==> src/rtl/trace_pkg.sv <==
// Shared record layout and kind codes for the retire-event trace buffer.
package trace_pkg;

   localparam logic KIND_GRF = 1'b0;
   localparam logic KIND_DM  = 1'b1;

   typedef struct packed {
      logic        kind;
      logic [31:0] pc;
      logic [31:0] addr;
      logic [31:0] data;
   } trace_rec_t;

endpackage

==> src/rtl/trace_fifo_2w1r.sv <==
// Circular record store with two in-order write ports and one read port.
// wr1 lands in the slot after wr0 and is only legal when wr0 is also enabled.
module trace_fifo_2w1r
   import trace_pkg::*;
#(
   parameter int DEPTH = 16,
   parameter int PTR_W = $clog2(DEPTH)
) (
   input  logic             clk,
   input  logic             reset,
   input  logic             wr0_en,
   input  trace_rec_t       wr0_rec,
   input  logic             wr1_en,
   input  trace_rec_t       wr1_rec,
   input  logic             rd_en,
   output trace_rec_t       rd_rec,
   output logic [PTR_W:0]   count
);

   localparam int CNT_W = PTR_W + 1;

   trace_rec_t             mem [DEPTH];
   logic       [PTR_W-1:0] wr_ptr;
   logic       [PTR_W-1:0] rd_ptr;
   logic       [PTR_W-1:0] wr1_ptr;

   assign wr1_ptr = wr_ptr + PTR_W'(1);
   assign rd_rec  = mem[rd_ptr];

   // Storage carries no reset; occupancy alone decides what is valid.
   always_ff @(posedge clk) begin
      if (wr0_en) mem[wr_ptr]  <= wr0_rec;
      if (wr1_en) mem[wr1_ptr] <= wr1_rec;
   end

   always_ff @(posedge clk or negedge reset) begin
      if (!reset) begin
         wr_ptr <= '0;
         rd_ptr <= '0;
         count  <= '0;
      end else begin
         wr_ptr <= wr_ptr + PTR_W'(wr0_en) + PTR_W'(wr1_en);
         rd_ptr <= rd_ptr + PTR_W'(rd_en);
         count  <= count + CNT_W'(wr0_en) + CNT_W'(wr1_en) - CNT_W'(rd_en);
      end
   end

endmodule

==> src/rtl/wb_trace_fifo.sv <==
// Buffers GRF (W stage) and DM (M stage) writes in program order and streams
// them out as records; stalls the core when a two-event cycle might not fit.
module wb_trace_fifo
   import trace_pkg::*;
#(
   parameter int DEPTH = 16,
   parameter int PTR_W = $clog2(DEPTH)
) (
   input  logic        clk,
   input  logic        reset,
   input  logic        grf_we,
   input  logic [31:0] grf_pc,
   input  logic [4:0]  grf_addr,
   input  logic [31:0] grf_data,
   input  logic        dm_we,
   input  logic [31:0] dm_pc,
   input  logic [31:0] dm_addr,
   input  logic [31:0] dm_data,
   output logic        out_valid,
   input  logic        out_ready,
   output logic        out_kind,
   output logic [31:0] out_pc,
   output logic [31:0] out_addr,
   output logic [31:0] out_data,
   output logic        trace_stall,
   output logic        overflow,
   output logic [31:0] evt_count
);

   localparam int              CNT_W   = PTR_W + 1;
   localparam logic [CNT_W-1:0] DEPTH_C = CNT_W'(DEPTH);

   logic             grf_ev;
   logic             dm_ev;
   logic             pop;
   logic [CNT_W-1:0] count;
   logic [CNT_W-1:0] free;
   logic [CNT_W-1:0] room;
   logic             wr0_en;
   logic             wr1_en;
   logic             drop;
   trace_rec_t       grf_rec;
   trace_rec_t       dm_rec;
   trace_rec_t       wr0_rec;
   trace_rec_t       head;

   // Writes to $0 never change architectural state, so they are not traced.
   assign grf_ev  = grf_we && (grf_addr != 5'd0);
   assign dm_ev   = dm_we;
   assign grf_rec = '{kind: KIND_GRF, pc: grf_pc, addr: {27'b0, grf_addr}, data: grf_data};
   assign dm_rec  = '{kind: KIND_DM,  pc: dm_pc,  addr: dm_addr,          data: dm_data};

   assign pop  = out_valid && out_ready;
   assign free = DEPTH_C - count;
   assign room = free + CNT_W'(pop);

   // The older GRF event claims the first slot; DM follows in the next one.
   always_comb begin
      wr0_rec = grf_ev ? grf_rec : dm_rec;
      wr0_en  = (grf_ev || dm_ev) && (room != '0);
      wr1_en  = grf_ev && dm_ev && (room >= CNT_W'(2));
      drop    = ((grf_ev || dm_ev) && !wr0_en) || (grf_ev && dm_ev && !wr1_en);
   end

   trace_fifo_2w1r #(
      .DEPTH (DEPTH),
      .PTR_W (PTR_W)
   ) u_fifo (
      .clk     (clk),
      .reset   (reset),
      .wr0_en  (wr0_en),
      .wr0_rec (wr0_rec),
      .wr1_en  (wr1_en),
      .wr1_rec (dm_rec),
      .rd_en   (pop),
      .rd_rec  (head),
      .count   (count)
   );

   assign out_valid   = (count != '0);
   assign out_kind    = out_valid ? head.kind : 1'b0;
   assign out_pc      = out_valid ? head.pc   : 32'd0;
   assign out_addr    = out_valid ? head.addr : 32'd0;
   assign out_data    = out_valid ? head.data : 32'd0;
   assign trace_stall = (free < CNT_W'(2));

   always_ff @(posedge clk or negedge reset) begin
      if (!reset) begin
         overflow  <= 1'b0;
         evt_count <= 32'd0;
      end else begin
         if (drop) overflow <= 1'b1;
         evt_count <= evt_count + 32'(wr0_en) + 32'(wr1_en);
      end
   end

endmodule

==> config.mk <==
export PLATFORM = ihp-sg13g2
export DESIGN_NAME = wb_trace_fifo
export DESIGN_NICKNAME = d
export VERILOG_FILES = /design/src/rtl/trace_pkg.sv /design/src/rtl/trace_fifo_2w1r.sv /design/src/rtl/wb_trace_fifo.sv
export SDC_FILE = /design/constraint.sdc
export NUM_CORES = 2
export LEC_CHECK = 0
export BUFFER_PORTS_ARGS = -buffer_cell sg13g2_buf_2
export CORE_MARGIN = 30
export CORE_UTILIZATION = 45
export DETAILED_ROUTE_END_ITERATION = 8
export HOLD_SLACK_MARGIN = 0.08
export PLACE_DENSITY = 0.66
export SYNTH_ARGS = -nofsm -noshare
export SYNTH_HDL_FRONTEND = slang
export SYNTH_SLANG_ARGS = --single-unit
==> constraint.sdc <==
create_clock -name clk -period 2.1 [get_ports clk]
set_input_delay 0.21 -clock clk [delete_from_list [all_inputs] [get_ports clk]]
set_output_delay 0.21 -clock clk [all_outputs]
set_load 0.005 [all_outputs]
* Word-level counts from Yosys, hierarchy flattened *
Memories as Yosys holds them, arrays and structs flattened.
Index checks and enable logic that the tools add are counted.

word-level totals
  flip-flop bits (word level) = 46
  RAM bits = 1552
  output and inout port bits = 132
  logic and storage cells = 42
  memories kept = 1

cells by class
  add/subtract/negate cells = 11
  $lt $le $gt $ge = 2
  muxes and demuxes = 9
  reductions and logical operators = 14

memory list
  name        depth  bits a word  read ports  clocked after memory_dff  write ports  RTL line               source
  u_fifo.mem  16     97           1           0                         2            trace_fifo_2w1r.sv:22  trace_rec_t mem [DEPTH];

operators by type and width
  cell                                                  count
  2-to-1 mux 97 bit                                     1
  2-to-1 mux 32 bit                                     3
  adder 32 x 1 -> 32 bit                                2
  adder 5 x 1 -> 5 bit                                  3
  nonzero test 5 bit                                    3
  adder 4 x 1 -> 4 bit                                  3
  logical AND 1 bit                                     7
  >= comparator 5 x 2 -> 1 bit (second input constant)  1
  < comparator 5 x 2 -> 1 bit (second input constant)   1
  2-to-1 mux 1 bit                                      5
  subtractor 5 x 1 -> 5 bit                             1
  subtractor 5 bit (first input constant)               1
  adder 4 x 1 -> 4 bit (second input constant)          1
  zero test 1 bit                                       2
  logical OR 1 bit                                      2

* Longest topological paths before layout *
  word-level depth = 8
  gate-level depth with buffers = 14
  gate-level depth less buffers = 6

* Cells and area by module *
Synthesis repeated with hierarchy kept, for this count alone.

second synthesis, totals
  cell total of the unflattened synthesis = 7166
  area total of the unflattened synthesis = 164783.5 µm²

modules (own cells, without submodules)
  module           times used  cells an instance  area each (µm²)  seq. area each (µm²)
  trace_fifo_2w1r  1           6797               159354.9         76667.5
  wb_trace_fifo    1           369                5428.6           1616.6

* Worst setup path after synthesis *
OpenSTA, ideal clock, no wires.

  path kind = input -> register
  start point = input port out_ready
  end point = memory u_fifo.mem[2][96] in the netlist's numbering
  setup time = 0.119 ns
  data arrival time = 1.423 ns
  slack = 0.558 ns
  stages = 12
  cells stage by stage = buf_8 xnor2_1 and4_1 buf_8 nor4_1 buf_4 and2_1 buf_2 buf_8 buf_8 mux2_1 or2_1

RTL lines
  item         RTL line               source
  from (decl)  wb_trace_fifo.sv:20    input logic out_ready,
  to (decl)    trace_fifo_2w1r.sv:22

==> metrics.csv <==
stage,metric,value,unit
worst_setup_path,crit_required,2.42,ns
yosys,syn_area,151000,um^2
timing,tns,-0.0172,ns
global_route,grt_pass1_wl,566000,um
die,start_util,0.453,
worst_setup_path,cp.arrival,2.44,ns
yosys,synth_top_area_frac,0.520,
timing,slew_headroom,0.775,
worst_setup_path,endpoint,u_fifo.mem[3][20],
clock_tree,ctsRootBufferMaster,buf_16,
timing,fin_worst_skew,0.0288,ns
placement,dp_slack,-0.0873,ns
run_status,status,finished with violations,
placement,placed_area,166000,um^2
timing,drv_fanout,1,
global_route,grt_pass1_vias,68744,
finish,finalInstanceArea,183000,um^2
job,maxCapViolations,0,
yosys,ys_ff_latch,1598,
clock_tree,insertion_delay,0.47,ns
worst_setup_path,setup.worst_path.class,input pin to register,
die,die_x,638,um
timing,tightest_slew,0.565,ns
global_route,grt_max_degree,17,
clock_tree,cts_htree_levels,5,
drt,drc_errors,0,
finish,fin_util,0.551,
yosys,yosysTopAreaCell,dfrbpq_1,
timing,rsz0062_at_grt,true,
die,dieArea,407000,um^2
yosys,synth_warnings,1,
run_status,violations,"fanout limit, setup timing",
clock_tree,cts_tree,done,
worst_setup_path,reg2reg_slack,0.08,ns
worst_setup_path,crit_path_start_kind,input pin,
power_and_ir_drop,pwr_density_cell,770,nW/um^2
worst_setup_path,cp-startpoint,out_ready,
min_path,worst_hold_path_type,input pin to register,
finish,drive_above_1_share,0.118,
finish,nets,10645,
placement,gp_congestion,0.502,
placement,numPortBuffers,301,
worst_setup_path,r2r-start,u_fifo.count[2],
die,num_rows,152,
drt,drt-initial-drc-count,4834,
yosys,synth.distinct_cells,38,
finish,area_delta_synth_final,21.5,%
die,num_io_pins,302,
die,die_h,638,um
yosys,ys_top_cells_by_area,"dfrbpq_1 52%, mux4_1 12%, o21ai_1 8.8%",
drt,wl,394000,um
global_route,antenna_found_initial,4,
placement,hpwl,302000,um
worst_setup_path,crit_path_end_kind,register,
die,tap_cells,0,
power_and_ir_drop,ir_drop,20.0,mV
finish,fin_cells,10484,
die,core,332000,um^2
placement,dpl.cell_count,10024,
timing,finalCritPeriodShare,1.01,
timing,hold_viol,0,
yosys,synthCells,7771,
drt,antenna_left,0,
drt,wire_per_inst,37.6,um
worst_setup_path,reg2reg_depth,9,
clock_tree,cts_sinks,1598,
worst_setup_path,worst-path-max-fanout,8,
timing,setup_viol,1,
timing,timing.final.ws_setup,-0.0172,ns
drt,first_pass_iters,5,
global_route,grt_usage,0.120,
timing,fin_crit,2.12,ns
drt,dr_total_vias,69198,
drt,viasPerCell,6.60,
clock_tree,clkTransAtPathRegs,0.03,ns
yosys,avgSynthCellArea,19.4,um^2
clock_tree,clockBufferDepth,4,
worst_setup_path,rr_endpoint,u_fifo.mem[3][20],
clock_tree,cts_made_buffers,249,
timing,slew_violations,0,
timing,max_freq,472,MHz
yosys,ys_seq_area_frac,0.520,
power_and_ir_drop,p_leak,10700,nW
global_route,grt-ovfl-total,0,
kinds of logic after synthesis:
logic type,synth area share
other cells,0.0000482
compound gates,0.173
xor+xnor,0.00415
buf+inv,0.124
simple gates,0.0465
mux,0.132
flops,0.520
flip-flops by register name (all words and copies together) (netlist names):
name / cells
evt_count: 32
overflow: 1
u_fifo.count: 5
u_fifo.wr_ptr: 4
u_fifo.mem: 1552
u_fifo.rd_ptr: 4
cell usage in the layout (no fill, tap or decap), types with 158 or more instances in the layout:
cell type / n
dfrbpq_1: 1593
nand2_1: 563
inv_1: 1082
buf_16: 308
mux4_1: 485
o21ai_1: 1463
tiehi: 1552
a22oi_1: 1117
buf_2: 565
buf_1: 805
buf_8: 197
and2_1: 158
synthesized netlist by cell type:
| master | count |
|---|---|
| or2_2 | 1 |
| a21o_1 | 28 |
| or2_1 | 24 |
| or3_1 | 2 |
| nand2b_2 | 1 |
| and2_1 | 160 |
| nor4_1 | 6 |
| nor3_1 | 10 |
| a221oi_1 | 2 |
| mux4_1 | 485 |
| and4_1 | 6 |
| nand4_1 | 13 |
| or4_1 | 2 |
| nor2b_2 | 2 |
| and3_2 | 1 |
| xnor2_1 | 37 |
| nor2_1 | 17 |
| buf_4 | 147 |
| buf_2 | 288 |
| nor2b_1 | 1 |
| buf_1 | 344 |
| nand3_1 | 22 |
| nand3b_1 | 2 |
| nand2_1 | 563 |
| a21oi_1 | 28 |
| xor2_1 | 6 |
| nor4_2 | 11 |
| mux2_1 | 77 |
| and3_1 | 4 |
| nor3_2 | 5 |
| a22oi_1 | 1117 |
| inv_1 | 1080 |
| buf_16 | 20 |
| nand2b_1 | 1 |
| o21ai_1 | 1463 |
| dfrbpq_1 | 1598 |
| buf_8 | 196 |
| tiehi | 1 |
metal layers:
layer,vias up,wire length (um),global-route usage
Metal1,32923,-,-
Metal2,33031,191000,0.285
Metal3,3193,174000,0.194
Metal4,51,29200,0.00966
Metal5,-,371,0.0000659
worst min path at each step:
stage | slack [ns] | from | cells after the start | end
2_1_floorplan | 0.26 | u_fifo.mem[7][0] | 2 | u_fifo.mem[7][0]
3_3_place_gp | 0.27 | u_fifo.mem[7][83] | 2 | u_fifo.mem[7][83]
3_5_place_dp | 0.27 | u_fifo.mem[7][20] | 2 | u_fifo.mem[7][20]
4_1_cts | 0.08 | grf_pc[28] | 4 | u_fifo.mem[2][92]
5_1_grt | 0.08 | grf_pc[20] | 4 | u_fifo.mem[7][84]
6_report | 0.19 | dm_we | 4 | overflow
final cells by class:
| type | instances | area (um^2) |
|---|---|---|
| fillers | 17166 | 149000 |
| inverters | 1080 | 5880 |
| clock inverters | 2 | 10.9 |
| clock buffers | 257 | 11700 |
| flip-flops and latches | 1598 | 78300 |
| diodes | 1 | 5.44 |
| repair buffers | 1897 | 22200 |
| multi-input cells | 4097 | 53600 |
| tie cells | 1552 | 11300 |
where the power goes:
group | switching (mW) | internal [mW]
Clock | 9.55 | 17.8
Combinational | 22.4 | 24.6
Sequential | 5.16 | 61.3
Total | 37.1 | 104
timing repair:
action / in CTS / in global routing
pin swaps: 17 / 34
hold endpoints to repair: 791 / 1
hold buffers: 146 / 1
setup buffers: 9 / 46
resized for setup: 251 / 83
setup endpoints to repair: 98 / 183
critical path, stage by stage:
cell and delay (ns):
dlygate4sd3_1 0.41, buf_2 0.14, xnor2_1 0.12, and4_1 0.15
buf_1 0.14, nor4_2 0.28, buf_2 0.22, buf_2 0.19
a22oi_1 0.11, dlygate4sd3_1 0.41, o21ai_1 0.05
per-stage QoR:
stage	total power, mW	hold WS (ns)
6_report	141	0.195
4_1_cts	139	0.0812
2_1_floorplan	95.6	0.260
3_5_place_dp	110	0.273
5_1_grt	146	0.0809
3_3_place_gp	109	0.270
No activity file was read; power rests on OpenSTA's default activity.
